--- config.mk ---
export PLATFORM = ihp-sg13g2
export DESIGN_NAME = sdram_byte_unpacker
export DESIGN_NICKNAME = d
export VERILOG_FILES = /design/src/rtl/sdram_byte_unpacker.sv
export SDC_FILE = /design/constraint.sdc
export NUM_CORES = 1
export LEC_CHECK = 0
export BUFFER_PORTS_ARGS = -buffer_cell sg13g2_buf_4
export CAP_MARGIN = 25
export CORE_ASPECT_RATIO = 0.5
export CORE_MARGIN = 25
export CORE_UTILIZATION = 40
export DETAILED_ROUTE_END_ITERATION = 12
export GPL_ROUTABILITY_DRIVEN = 0
export SLEW_MARGIN = 20
export SYNTH_ARGS = -nofsm -noshare
export SYNTH_HDL_FRONTEND = slang
export SYNTH_SLANG_ARGS = --single-unit
--- constraint.sdc ---
create_clock -name clk -period 3.5 [get_ports clk]
set_input_delay 0 -clock clk [delete_from_list [all_inputs] [get_ports clk]]
set_output_delay 0 -clock clk [all_outputs]
set_load 0.005 [all_outputs]
--- src/rtl/sdram_byte_unpacker.sv ---
// SDRAM word-to-byte unpacker: a small word FIFO feeding a one-word output stage
// that emits two bytes per word over valid/ready, with per-job counting.
module sdram_byte_unpacker #(
    parameter int FIFO_DEPTH    = 4,
    parameter bit LITTLE_ENDIAN = 1'b1,
    parameter int COUNT_W       = 24
) (
    input  logic               clk,
    input  logic               reset,
    input  logic               start,
    input  logic [COUNT_W-1:0] num_words,
    input  logic               word_valid,
    input  logic [15:0]        word_data,
    output logic               word_ready,
    output logic               byte_valid,
    output logic [7:0]         byte_data,
    input  logic               byte_ready,
    output logic               busy,
    output logic               done,
    output logic [COUNT_W:0]   byte_count
);

    localparam int AW = $clog2(FIFO_DEPTH);
    localparam logic [AW:0]      FULL_CNT = (AW+1)'(FIFO_DEPTH);
    localparam logic [AW-1:0]    PTR_ONE  = AW'(1);
    localparam logic [AW:0]      CNT_ONE  = (AW+1)'(1);
    localparam logic [COUNT_W-1:0] WORD_ONE = COUNT_W'(1);
    localparam logic [COUNT_W:0]   BYTE_ONE = (COUNT_W+1)'(1);

    typedef enum logic [1:0] {
        S_IDLE,
        S_RUN,
        S_DRAIN,
        S_DONE
    } state_t;

    state_t state, next_state;

    logic [15:0]        mem [FIFO_DEPTH];
    logic [AW-1:0]      wr_ptr, rd_ptr;
    logic [AW:0]        fifo_cnt;
    logic               fifo_empty, fifo_full;

    logic [15:0]        out_word;
    logic               out_idx;
    logic               out_valid;

    logic [COUNT_W-1:0] num_words_q;
    logic [COUNT_W-1:0] words_accepted;

    logic push, pop, load, byte_fire, start_accept, last_word, last_byte;

    assign fifo_empty   = (fifo_cnt == '0);
    assign fifo_full    = (fifo_cnt == FULL_CNT);
    // Intake depends only on registered state, so byte_ready never reaches word_ready.
    assign word_ready   = (state == S_RUN) && !fifo_full && (words_accepted < num_words_q);
    assign push         = word_valid && word_ready;
    assign byte_fire    = out_valid && byte_ready;
    assign load         = !out_valid || (byte_fire && out_idx);
    assign pop          = load && !fifo_empty;
    assign start_accept = (state == S_IDLE) && start;
    assign last_word    = push && (words_accepted == num_words_q - WORD_ONE);
    assign last_byte    = byte_fire && out_idx && fifo_empty;

    assign byte_valid = out_valid;
    assign byte_data  = (out_idx == LITTLE_ENDIAN) ? out_word[15:8] : out_word[7:0];
    assign busy       = (state == S_RUN) || (state == S_DRAIN);
    assign done       = (state == S_DONE);

    // State register.
    always_ff @(posedge clk) begin
        // NOTE: sequential state uses non-blocking assignments so every register samples pre-edge values.
        if (reset) state <= S_IDLE;
        else       state <= next_state;
    end

    // Next-state logic for the job sequencer.
    always_comb begin
        // NOTE: default first so every path assigns next_state and no latch is inferred.
        next_state = state;
        unique case (state)
            S_IDLE:  if (start) next_state = (num_words != '0) ? S_RUN : S_DONE;
            S_RUN:   if (last_word) next_state = S_DRAIN;
            S_DRAIN: if (last_byte) next_state = S_DONE;
            S_DONE:  next_state = S_IDLE;
            default: next_state = S_IDLE;
        endcase
    end

    // FIFO storage array.
    always_ff @(posedge clk) begin
        // NOTE: storage is left unreset; pointers and count define validity, so contents never leak.
        if (push) mem[wr_ptr] <= word_data;
    end

    // FIFO pointers and occupancy.
    always_ff @(posedge clk) begin
        if (reset) begin
            wr_ptr   <= '0;
            rd_ptr   <= '0;
            fifo_cnt <= '0;
        end else begin
            if (push) wr_ptr <= wr_ptr + PTR_ONE;
            if (pop)  rd_ptr <= rd_ptr + PTR_ONE;
            if (push && !pop)      fifo_cnt <= fifo_cnt + CNT_ONE;
            else if (pop && !push) fifo_cnt <= fifo_cnt - CNT_ONE;
        end
    end

    // Output stage: holds one word and steps through its two bytes.
    always_ff @(posedge clk) begin
        if (reset) begin
            out_word  <= '0;
            out_idx   <= 1'b0;
            out_valid <= 1'b0;
        end else if (load) begin
            if (!fifo_empty) begin
                out_word  <= mem[rd_ptr];
                out_idx   <= 1'b0;
                out_valid <= 1'b1;
            end else begin
                out_valid <= 1'b0;
                out_idx   <= 1'b0;
            end
        end else if (byte_fire) begin
            out_idx <= 1'b1;
        end
    end

    // Per-job word and byte counters.
    always_ff @(posedge clk) begin
        if (reset) begin
            num_words_q    <= '0;
            words_accepted <= '0;
            byte_count     <= '0;
        end else if (start_accept) begin
            num_words_q    <= num_words;
            words_accepted <= '0;
            byte_count     <= '0;
        end else begin
            if (push)      words_accepted <= words_accepted + WORD_ONE;
            if (byte_fire) byte_count     <= byte_count + BYTE_ONE;
        end
    end

endmodule

**After elaboration in Yosys (flattened, before gate mapping)**

Memory sizes are Yosys's and may differ from the RTL's. A register that Yosys moved wholly into a read port is not among the register bits.
Cells that the tools add are included.

- Output and inout port bits: 37
- Input port bits: 45
- RAM bits: 64
- Bits in registers: 84
- Memories: 1
- Logic and storage cells: 64

Memories:

| memory | words | width | rd ports | clocked after memory_dff | wr ports | line | source |
|---|---|---|---|---|---|---|---|
| mem | 4 | 16 | 1 | 1 | 1 | 39 | `logic [15:0] mem [FIFO_DEPTH];` |

- Reduce and logical (&&, ||, !) cells: 26
- Order comparisons: 1
- Bitwise logic cells: 1
- Mux-type cells: 11
- Add/subtract/negate cells: 7
- Equality and inequality tests: 8

Operators with widths:

| operator | count |
|---|---|
| 25-bit by 1-bit adder with 25-bit output (second input constant) | 1 |
| 24-bit by 1-bit adder with 24-bit output (second input constant) | 1 |
| 24-bit equality test | 1 |
| 24-bit less-than comparator | 1 |
| 24-bit nonzero test | 1 |
| 24-bit by 1-bit subtractor with 24-bit output (second input constant) | 1 |
| 1-bit logical AND | 11 |
| 2-bit 2-to-1 mux | 4 |
| 8-bit 2-to-1 mux | 1 |
| 2-bit one-hot mux with 4 select lines | 1 |
| 3-bit 2-to-1 mux | 2 |
| 2-bit inequality test (second input constant) | 3 |
| 1-bit zero test | 5 |
| 2-bit by 1-bit adder with 2-bit output (second input constant) | 2 |
| 2-bit equality test (second input constant) | 2 |
| 2-bit OR reduction | 2 |
| 3-bit by 1-bit adder with 3-bit output (second input constant) | 1 |
| 3-bit equality test (second input constant) | 1 |
| 3-bit zero test | 1 |
| 1-bit 2-to-1 mux | 3 |
| 3-bit AND reduction | 1 |
| 3-bit by 1-bit subtractor with 3-bit output (second input constant) | 1 |
| 2-bit by 1-bit equality test with 1-bit output (second input constant) | 1 |
| 2-bit zero test | 1 |
| other kinds (4) | 5 |

**Longest topological paths before layout**

Gate-level depths: netlist (run 1).

- Depth after elaboration: 9
- Mapped depth: 13
- Gate-level depth less buffers: 8

**Least setup slack after synthesis (run 1)**

Ideal clock, no wire load.

- Kind: flip-flop to flip-flop
- From: reg words_accepted[22]
- To: mem mem[3][10]
- Setup time: 122 ps
- Slack: 1,741 ps
- Required time: 3,378 ps
- Stages on the path, launching flop included: 14
- Arrival time: 1,637 ps
- Period minus slack after synthesis: 1,759 ps
- Buffers on the path: 5
- Cells stage by stage: dfrbpq_1 > buf_4 > xor2_1 > or4_1 > or4_1 > nor3_2 > a22oi_1 > buf_4 > and2_1 > buf_4 > nand3_1 > buf_4 > buf_8 > mux2_1

- Cells in the longest elaborated chain, start to end: 5

RTL lines:

| item | line | source |
|---|---|---|
| start, declared | 49 | `logic [COUNT_W-1:0] words_accepted;` |
| start signal, assigned | 141 | `if (push) words_accepted <= words_accepted + WORD_ONE;` |
| 24-bit less-than comparator | 56 | `assign word_ready = (state == S_RUN) && !fifo_full && (words_accepted < num_words_q);` |
| 1-bit logical AND | 56 |  |
| 1-bit logical AND | 57 | `assign push = word_valid && word_ready;` |
| 1-bit 2-to-1 mux | 93 | `if (push) mem[wr_ptr] <= word_data;` |
| 1-bit 2-to-1 mux (not written as such) | 93 |  |
| end, declared | 39 |  |

No other way between the ends.

**Worst setup path in the final report (run 1)**

- From: reg words_accepted[22]
- To: mem mem[2][4]

Same word-level chain as after synthesis.

==> impl_metrics.ini, run 1 <==
[global_routing]
antenna_found_initial = 0
grt_pass1_vias = 7102
track_usage_pct = 6.14
grt_pass1_wl_um = 47100
grt_max_degree = 17
grt_overflow = 0

[critical_path]
required_ns = 3.67
criticalPathCategory = register to register
cp.arrival_ns = 2.57
slowest_delay_ns = 0.33
rr_worst_depth = 10
cp_top_family = simple AND/OR/NAND/NOR gates
worstReg2RegEnd = mem[2][4]
reg2reg_from = words_accepted[22]
path_buf_inv = 2
path_cells = xor2_1 > or4_1 > or4_1 > nor3_2 > a22oi_1 > and2_1 > nand3b_1 > buf_1 > buf_1 > mux2_1
cp_max_fo = 8
rrSetupSlack_ns = 1.10
end_kind = register
critical_path.startpoint_type = register
cpMaxStageDelayCell = buf_1

[yosys]
yosys_warnings = 1
synth_top_area_cell = dfrbpq_1
synth_top_area_share_pct = 48.7
syn_inst = 893
ys_ff_latch = 164
netlist_area_um2 = 16500
yosysSeqAreaShare_pct = 48.7
ys.flop_type = dfrbpq_1
yosysUniqueCellTypes = 41
ys_top_cells_by_area = dfrbpq_1 49%, mux2_1 8.3%, nand2_1 4.8%
avgSynthCellArea_um2 = 18.5

[final_layout]
syn2layout_area_growth_pct = 27.5
drive_gt1_share_pct = 12.2
antenna_cells = 0
nNetsFinal = 1244
final_cell_mix = 164 x dfrbpq_1, 164 x tiehi, 110 x nand2_1, 81 x buf_4, 75 x mux2_1

[flow_run]
drv_cap = 0

[power_and_ir_drop]
leakage_nw = 1350
ir_worst_vdd_v = 0.00944
power.density_nw_per_um2 = 347

[floorplan]
tap_cells = 0
die_w_um = 337
coreArea_um2 = 40100
ios = 82
die_y_um = 194
start_util_pct = 41.1
fp-row-count = 37
dieArea_um2 = 65300

[cts]
insertion_delay_ns = 0.29
clock_path_buffers = 3
cts_tree = built
post-cts-setup-buffers = 0
cts_sinks = 164
htreeDepth = 5
clkSlewWorstSetupHoldPaths_ns = 0.02
root_buffer = buf_16
cts_resized = 0
hold_buffers = 42
numCtsBuffers = 49

[run_status]
status = complete, but fails checks
violations = fanout limit

[hold_path]
hold_path_depth = 5
min_to = state[0]
worstHoldStart = start
worstHoldPathType = input pin to register

[route]
totalWireLength_um = 29700
routed_via_density = 5.60
num_vias = 6726
drtIter0Drc = 268
ant_nets = 0
firstDrtPassIters = 4
route.detailed.drc = 0
wire_per_inst_um = 24.7

[timing]
fin_crit_ns = 2.40
drv_slew = 0
slew_headroom_pct = 82.5
fin_crit_sh_pct = 68.7
tightest_slew_ns = 0.438
hold_viol_final = 0
finalSetupTns_ns = 0
rsz0062_at_grt = no
worst_clock_skew_ns = 0.00793
drv_fanout = 1
fmax_ghz = 0.416
holdWs_ns = 0.0689
setup_viol = 0

[placed_design]
dpl.hpwl_um = 22400
io_buffers = 81
[worst min-delay path, delay by kind of cell]
| kind | cells | cell delay [ns] |
|---|---|---|
| and+or+nand+nor | 1 | 0.06 |
| AOI/OAI and AO/OA | 3 | 0.20 |
| buffers and inverters | 1 | 0.06 |
[synth_stat cells (5+ instances only)]
library cell	instances
dfrbpq_1	164
nor4_1	9
xor2_1	36
o21ai_1	36
buf_2	10
buf_1	38
nand2b_1	22
nor2_1	66
nor2b_1	15
nand4_1	21
mux4_1	16
and4_1	5
or2_1	5
inv_1	30
mux2_1	75
nor3_1	14
nand2_1	110
a221oi_1	6
xnor2_1	35
a21oi_1	61
nor4_2	5
buf_8	14
or3_1	12
and2_1	14
nand3_1	27
a22oi_1	9
buf_4	8
buf_16	6
[kinds of logic after synthesis]
family | synth area share (%)
other | 0.0440
flip-flops | 48.7
AND/OR/NAND/NOR | 18.7
multiplexers | 12.1
XOR/XNOR | 6.25
buffers and inverters | 7.57
AO/OA/AOI/OAI | 6.61
[layer usage]
metal,track usage (%),vias to the layer above,wire length (um)
Metal1,-,3643,-
Metal2,16.0,3023,17500
Metal3,9.22,60,11900
Metal4,0.0936,0,333
Metal5,0,-,0
[per-stage QoR]
step	instances	utilization [%]	power, mW	cell area [um^2]	setup WS (ns)
floorplan	1056	-	4.22	17700	1.74
global route	1201	52.4	7.57	21000	0.875
detailed placement	1106	45.1	4.51	18100	1.10
CTS	1201	52.4	7.33	21000	1.06
finish	1201	52.4	7.29	21000	1.10
global placement	1106	45.1	4.49	18100	1.14
[power by group]
group | switching (mW) | internal (mW)
Clock | 0.740 | 2.03
Sequential | 0.178 | 3.13
Combinational | 0.540 | 0.672
[worst max path at each step]
stage	startpoint	endpoint	slack [ns]	cells after the start
floorplan	words_accepted[22]	mem[3][10]	1.74	13
global placement	words_accepted[22]	mem[2][4]	1.14	10
detailed placement	words_accepted[22]	mem[2][12]	1.10	10
CTS	words_accepted[22]	mem[2][12]	1.06	10
global route	words_accepted[22]	mem[2][12]	0.88	10
finish	words_accepted[22]	mem[2][4]	1.10	10
[flip-flops by register name, indices dropped and copies added (netlist names)]
name            cells
out_idx             1
rd_ptr              2
mem                64
byte_count         25
wr_ptr              2
byte_valid          1
state               2
num_words_q        24
out_word           16
fifo_cnt            3
words_accepted     24
[final cells by class]
| cell class | count | area (um^2) |
|---|---|---|
| fillers | 2143 | 19100 |
| flip-flops and latches | 164 | 8030 |
| multi-input cells | 622 | 7200 |
| clock buffers | 49 | 2220 |
| repair buffers | 168 | 2190 |
| tie cells | 164 | 1190 |
| inverters | 30 | 163 |
| clock inverters | 4 | 21.8 |
(Power assumes the default switching activity.)
==> run 2: changes to the inputs <==
ABC_AREA = 1   (was not set)
clock period = 2.5 ns   (was 3.5 ns; I/O delays follow)
==> run 2 against run 1 <==
- critical path type unchanged
- critical path depth is 6 higher
- the run still ends with fanout limit unresolved
- maximum frequency grew 6.7%
- non-clock buffer count grew 21
- first-iteration DRC count up 59%
- register-to-register slack worse by 0.85 ns
- global-route usage rose by 0.52 points
==> impl_metrics.ini, run 2 <==
[yosys]
yosys_warnings = 1
synth_commonest_cells = 164 x dfrbpq_1, 154 x o21ai_1, 142 x inv_1, 136 x nand2_1, 129 x nor2_1
avgSynthCellArea_um2 = 14.4
ys_top_cells_by_area = dfrbpq_1 52%, o21ai_1 9.0%, nand2_1 6.3%
ys.flop_type = dfrbpq_1
yosysSeqAreaShare_pct = 51.6
ys_ff_latch = 164
synth_top_area_cell = dfrbpq_1
yosysUniqueCellTypes = 25
netlist_area_um2 = 15600
syn_inst = 1078
synth_top_area_share_pct = 51.6
yosysMostFrequentCell = dfrbpq_1

[power_and_ir_drop]
ir_worst_vdd_v = 0.00581
power.density_nw_per_um2 = 469
leakage_nw = 1200

[timing]
hold_viol_final = 0
fmax_ghz = 0.444
tightest_slew_ns = 0.452
setup_viol = 0
fin_ws_ns = 0.247
rsz0062_at_grt = yes
drv_fanout = 1
finalSetupTns_ns = 0
worst_clock_skew_ns = 0.0107
drv_slew = 0
fin_crit_ns = 2.25
slew_headroom_pct = 82.0
fin_crit_sh_pct = 90.1

[final_layout]
syn2layout_area_growth_pct = 34.7
top_register = mem
largest_register_ffs = 64
regArea_um2 = 8030
nNetsFinal = 1475
multi_input_area_um2 = 6380
antenna_cells = 0
drive_gt1_share_pct = 11.7
final_cell_mix = 164 x dfrbpq_1, 164 x tiehi, 154 x o21ai_1, 146 x inv_1, 136 x nand2_1
largestRegisters = mem: 64 flops, byte_count: 25 flops
postLayoutCellArea_um2 = 21000
stdcell_count = 1432
fillers = 2069

[route]
route.detailed.drc = 0
num_vias = 7728
drtIter0Drc = 426
firstDrtPassIters = 4
ant_nets = 0
wire_per_inst_um = 21.5
routed_via_density = 5.40
totalWireLength_um = 30800

[cts]
clock_path_buffers = 3
clkSlewWorstSetupHoldPaths_ns = 0.02
htreeDepth = 5
numCtsBuffers = 49
root_buffer = buf_16
insertion_delay_ns = 0.29
cts_tree = built
cts_sinks = 164

[run_status]
status = complete, but fails checks
violations = fanout limit

[critical_path]
cp_max_fo = 4
cp_common_cell = nand2_2
cp.arrival_ns = 2.42
path_cells = nor2_2 > nand3_1 > nor3_2 > nand4_1 > buf_4 > nor3_2 > nand4_1 > nor3_2 > nand3_1 > nor2_1 > nand2_2 > a21oi_2 > nand2_2 > nand2_2 > nand2_2 > a21oi_2
end_kind = register
criticalPathCategory = register to register
slowest_delay_ns = 0.23
cpMaxStageDelayCell = nand4_1
required_ns = 2.66
critical_path.startpoint_type = register

[floorplan]
die_w_um = 329
fp-row-count = 36
coreArea_um2 = 37900
ios = 82
dieArea_um2 = 62300
die_y_um = 190
tap_cells = 0
start_util_pct = 41.1

[flow_run]
drv_cap = 0

[global_routing]
grt_max_degree = 17
antenna_found_initial = 0
grt_pass1_wl_um = 49700
grt_pass1_vias = 7997
track_usage_pct = 6.66
grt_overflow = 0

[placed_design]
io_buffers = 81
place_area_um2 = 18000
dpl.hpwl_um = 23500
post-place-cells = 1334
pre_cts_ws_ns = 0.161

[hold_path]
worstHoldPathType = input pin to register
-- run 2: cell count changes after synthesis, moves of 16 or more --
cell	before	now
mux2_1	75	0
inv_1	30	142
mux4_1	16	0
o21ai_1	36	154
nor3_1	14	61
nand2b_1	22	6
xnor2_1	35	18
nor2_1	66	129
nand2_1	110	136
a21oi_1	61	106
xor2_1	36	13
-- run 2: logic make-up after synthesis --
| logic type | after synthesis | share of synthesized area [%] |
|---|---|---|
| xor gates and xnor gates | 31 | 2.89 |
| and+or+nand+nor | 417 | 22.0 |
| other | 1 | 0.0466 |
| AOI/OAI and AO/OA | 272 | 16.0 |
| buffers and inverters | 193 | 7.45 |
| DFF | 164 | 51.6 |
-- run 2: path summary, 6_finish.rpt --
kind	cells past startpoint	endpoint	start	slack [ns]
worst max-delay path	16	state[1]	num_words_q[1]	0.25
worst min-delay path	3	num_words_q[22]	num_words[22]	0.02
worst max register to register	16	state[1]	num_words_q[1]	0.25
worst min register to register	2	out_word[9]	out_word[9]	0.29
-- run 2: area by class of cell --
type | count | area share, %
Tie cell | 164 | 5.67
Clock inverter | 4 | 0.104
Inverter | 142 | 3.69
Multi-Input combinational cell | 720 | 30.4
Timing Repair Buffer | 189 | 11.2
Sequential cell | 164 | 38.3
Clock buffer | 49 | 10.6
-- run 2: repair_timing --
item                                    CTS  global route
setup buffers                             0             4
gates resized for setup                   0             1
hold buffers                             41             0
endpoints found under the hold margin    94             0
endpoints found under the setup margin    0            44
-- run 2: critical path: cells and delay by family, from the launching register on --
kind	cells	cell delay (ns)
AOI/OAI and AO/OA	2	0.12
buffers and inverters	1	0.12
and+or+nand+nor	13	1.70
DFF	1	0.21
-- run 2: layer usage --
metal,wire [um],GRT usage [%],vias up
Metal1,-,-,4200
Metal2,17100,16.5,3428
Metal3,13200,10.6,100
Metal4,596,0.171,0
Metal5,0,0,-
-- run 2: metrics by stage --
step	hold slack [ns]	utilization (%)	total power, mW
2_1_floorplan	0.141	-	5.38
3_3_place_gp	0.166	47.5	5.87
3_5_place_dp	0.167	47.5	5.91
4_1_cts	0.0202	55.2	9.86
5_1_grt	0.0445	55.4	10.2
6_report	0.0194	55.4	9.83
-- run 2: power by group --
part	switching [mW]	internal, mW
Sequential	0.181	4.20
Combinational	0.976	0.607
Clock	1.03	2.84
Total	2.19	7.64
==> run 3: changes to the inputs <==
CORE_UTILIZATION = 45   (was 40)
PLACE_DENSITY_LB_ADDON = 0.15   (was not set)
==> run 3 against run 2 <==
- the flow still finishes with violations (fanout limit)
- global-route usage grew 0.24 points
- maximum frequency is 1.4% higher
- largest cell class unchanged
- routed wire length decreased by 3.9%
- highest routed layer unchanged
- critical path type unchanged
- worst setup slack improved by 0.030 ns
- register-to-register slack improved by 0.03 ns
==> impl_metrics.ini, run 3 (synthesis results as in run 2) <==
[run_status]
status = complete, but fails checks
violations = fanout limit

[placed_design]
io_buffers = 81
pre_cts_ws_ns = 0.266
place_area_um2 = 18100
dpl.hpwl_um = 22800
post-place-cells = 1342

[timing]
fin_ws_ns = 0.277
hold_viol_final = 0
drv_slew = 0
holdWs_ns = 0.0797
fin_crit_sh_pct = 88.9
slew_headroom_pct = 83.3
setup_viol = 0
rsz0062_at_grt = no
worst_clock_skew_ns = 0.00658
drv_fanout = 1
fmax_ghz = 0.450
finalSetupTns_ns = 0
tightest_slew_ns = 0.419
fin_crit_ns = 2.22

[critical_path]
required_ns = 2.73
cp_max_fo = 8
rrSetupSlack_ns = 0.28
cpMaxStageDelayCell = dfrbpq_1
slowest_delay_ns = 0.20
criticalPathCategory = register to register
cp_common_cell = nand2_2
critical_path.startpoint_type = register
cp.arrival_ns = 2.46
path_cells = nand2_2 > nor3_2 > nand2_2 > nor3_2 > nand2_2 > nor2b_2 > nand2_2 > nor2b_2 > nand2_2 > nor2_2 > nand2_2 > nor2b_2 > nand2_2 > nor2b_2 > nand2_2 > nor2_2 > nand2_2 > nor2b_2 > nand2_2 > inv_1 > nor2_1 > nor3_1
end_kind = register

[global_routing]
track_usage_pct = 6.90
grt_overflow = 0
grt_max_degree = 17
grt_pass1_vias = 7847
antenna_found_initial = 0
grt_pass1_wl_um = 47700

[route]
num_vias = 7636
routed_via_density = 5.30
ant_nets = 0
totalWireLength_um = 29600
wire_per_inst_um = 20.6
wl_metal2_um = 17300
route.detailed.drc = 0
firstDrtPassIters = 4
drtIter0Drc = 339
wl_metal4_um = 478
dr_wl_metal3_um = 11900

[final_layout]
largest_register_ffs = 64
largestRegisters = mem: 64 flops, byte_count: 25 flops
antenna_cells = 0
drive_gt1_share_pct = 11.3
syn2layout_area_growth_pct = 30.5
nNetsFinal = 1483
top_register = mem
final_cell_mix = 164 x dfrbpq_1, 164 x tiehi, 154 x o21ai_1, 146 x inv_1, 136 x nand2_1
postLayoutCoreUtil_pct = 60.2
stdcell_count = 1440
postLayoutCellArea_um2 = 20300

[cts]
cts_tree = built
root_buffer = buf_8
clock_path_buffers = 3
clkSlewWorstSetupHoldPaths_ns = 0.03
htreeDepth = 5
insertion_delay_ns = 0.37
numCtsBuffers = 49
cts_sinks = 164

[power_and_ir_drop]
ir_worst_vdd_v = 0.00867
power.density_nw_per_um2 = 429
power_mw = 8.71
leakage_nw = 964

[flow_run]
drv_cap = 0

[floorplan]
coreArea_um2 = 33700
tap_cells = 0
ios = 82
die_y_um = 182
die_w_um = 313
fp-row-count = 34
start_util_pct = 46.1
dieArea_um2 = 56800

[hold_path]
worstHoldPathType = input pin to register
run 3: cell types whose count changed in the layout (fill, tap and decap cells not counted), sizes merged:
cell         previous run  this run
dlygate4sd3            41        44
buf                   197       202
run 3: worst paths after layout:
path | cells after the start | from | endpoint
worst max register to register | 22 | byte_valid | byte_count[21]
worst min-delay path | 6 | word_valid | wr_ptr[0]
worst max-delay path | 22 | byte_valid | byte_count[21]
worst min register to register | 2 | out_word[14] | out_word[14]
run 3: worst max-delay path, delay by kind of cell, from the launching register on:
kind / cells / cell delay (ns)
buf+inv: 1 / 0.05
flops: 1 / 0.20
simple gates: 21 / 1.84
run 3: report_power, final:
part	internal, mW	switching (mW)	total [mW]
logic	0.606	0.967	1.57
clock network	1.90	0.876	2.78
registers	4.19	0.172	4.36
total	6.70	2.01	8.71
run 3: metal layers:
layer | up-vias | track usage [%] | part of all wire, %
Metal5 | - | 0 | 0
Metal4 | 0 | 0 | 1.6
Metal3 | 88 | 10.4 | 40
Metal2 | 3344 | 18.0 | 58
Metal1 | 4204 | - | -
run 3: layout make-up:
| type | count | area, um^2 |
|---|---|---|
| repair buffers | 197 | 2430 |
| clock inverters | 4 | 21.8 |
| inverters | 142 | 773 |
| multi-input cells | 720 | 6380 |
| tie cells | 164 | 1190 |
| clock buffers | 49 | 1500 |
| flip-flops and latches | 164 | 8030 |
| fillers | 1776 | 13400 |
run 3: timing repair:
action                     in CTS  in global routing
hold buffers                   44                  0
hold endpoints to repair      103                  0
setup endpoints to repair       0                  3
gates resized for setup         0                  1
setup buffers                   0                  1
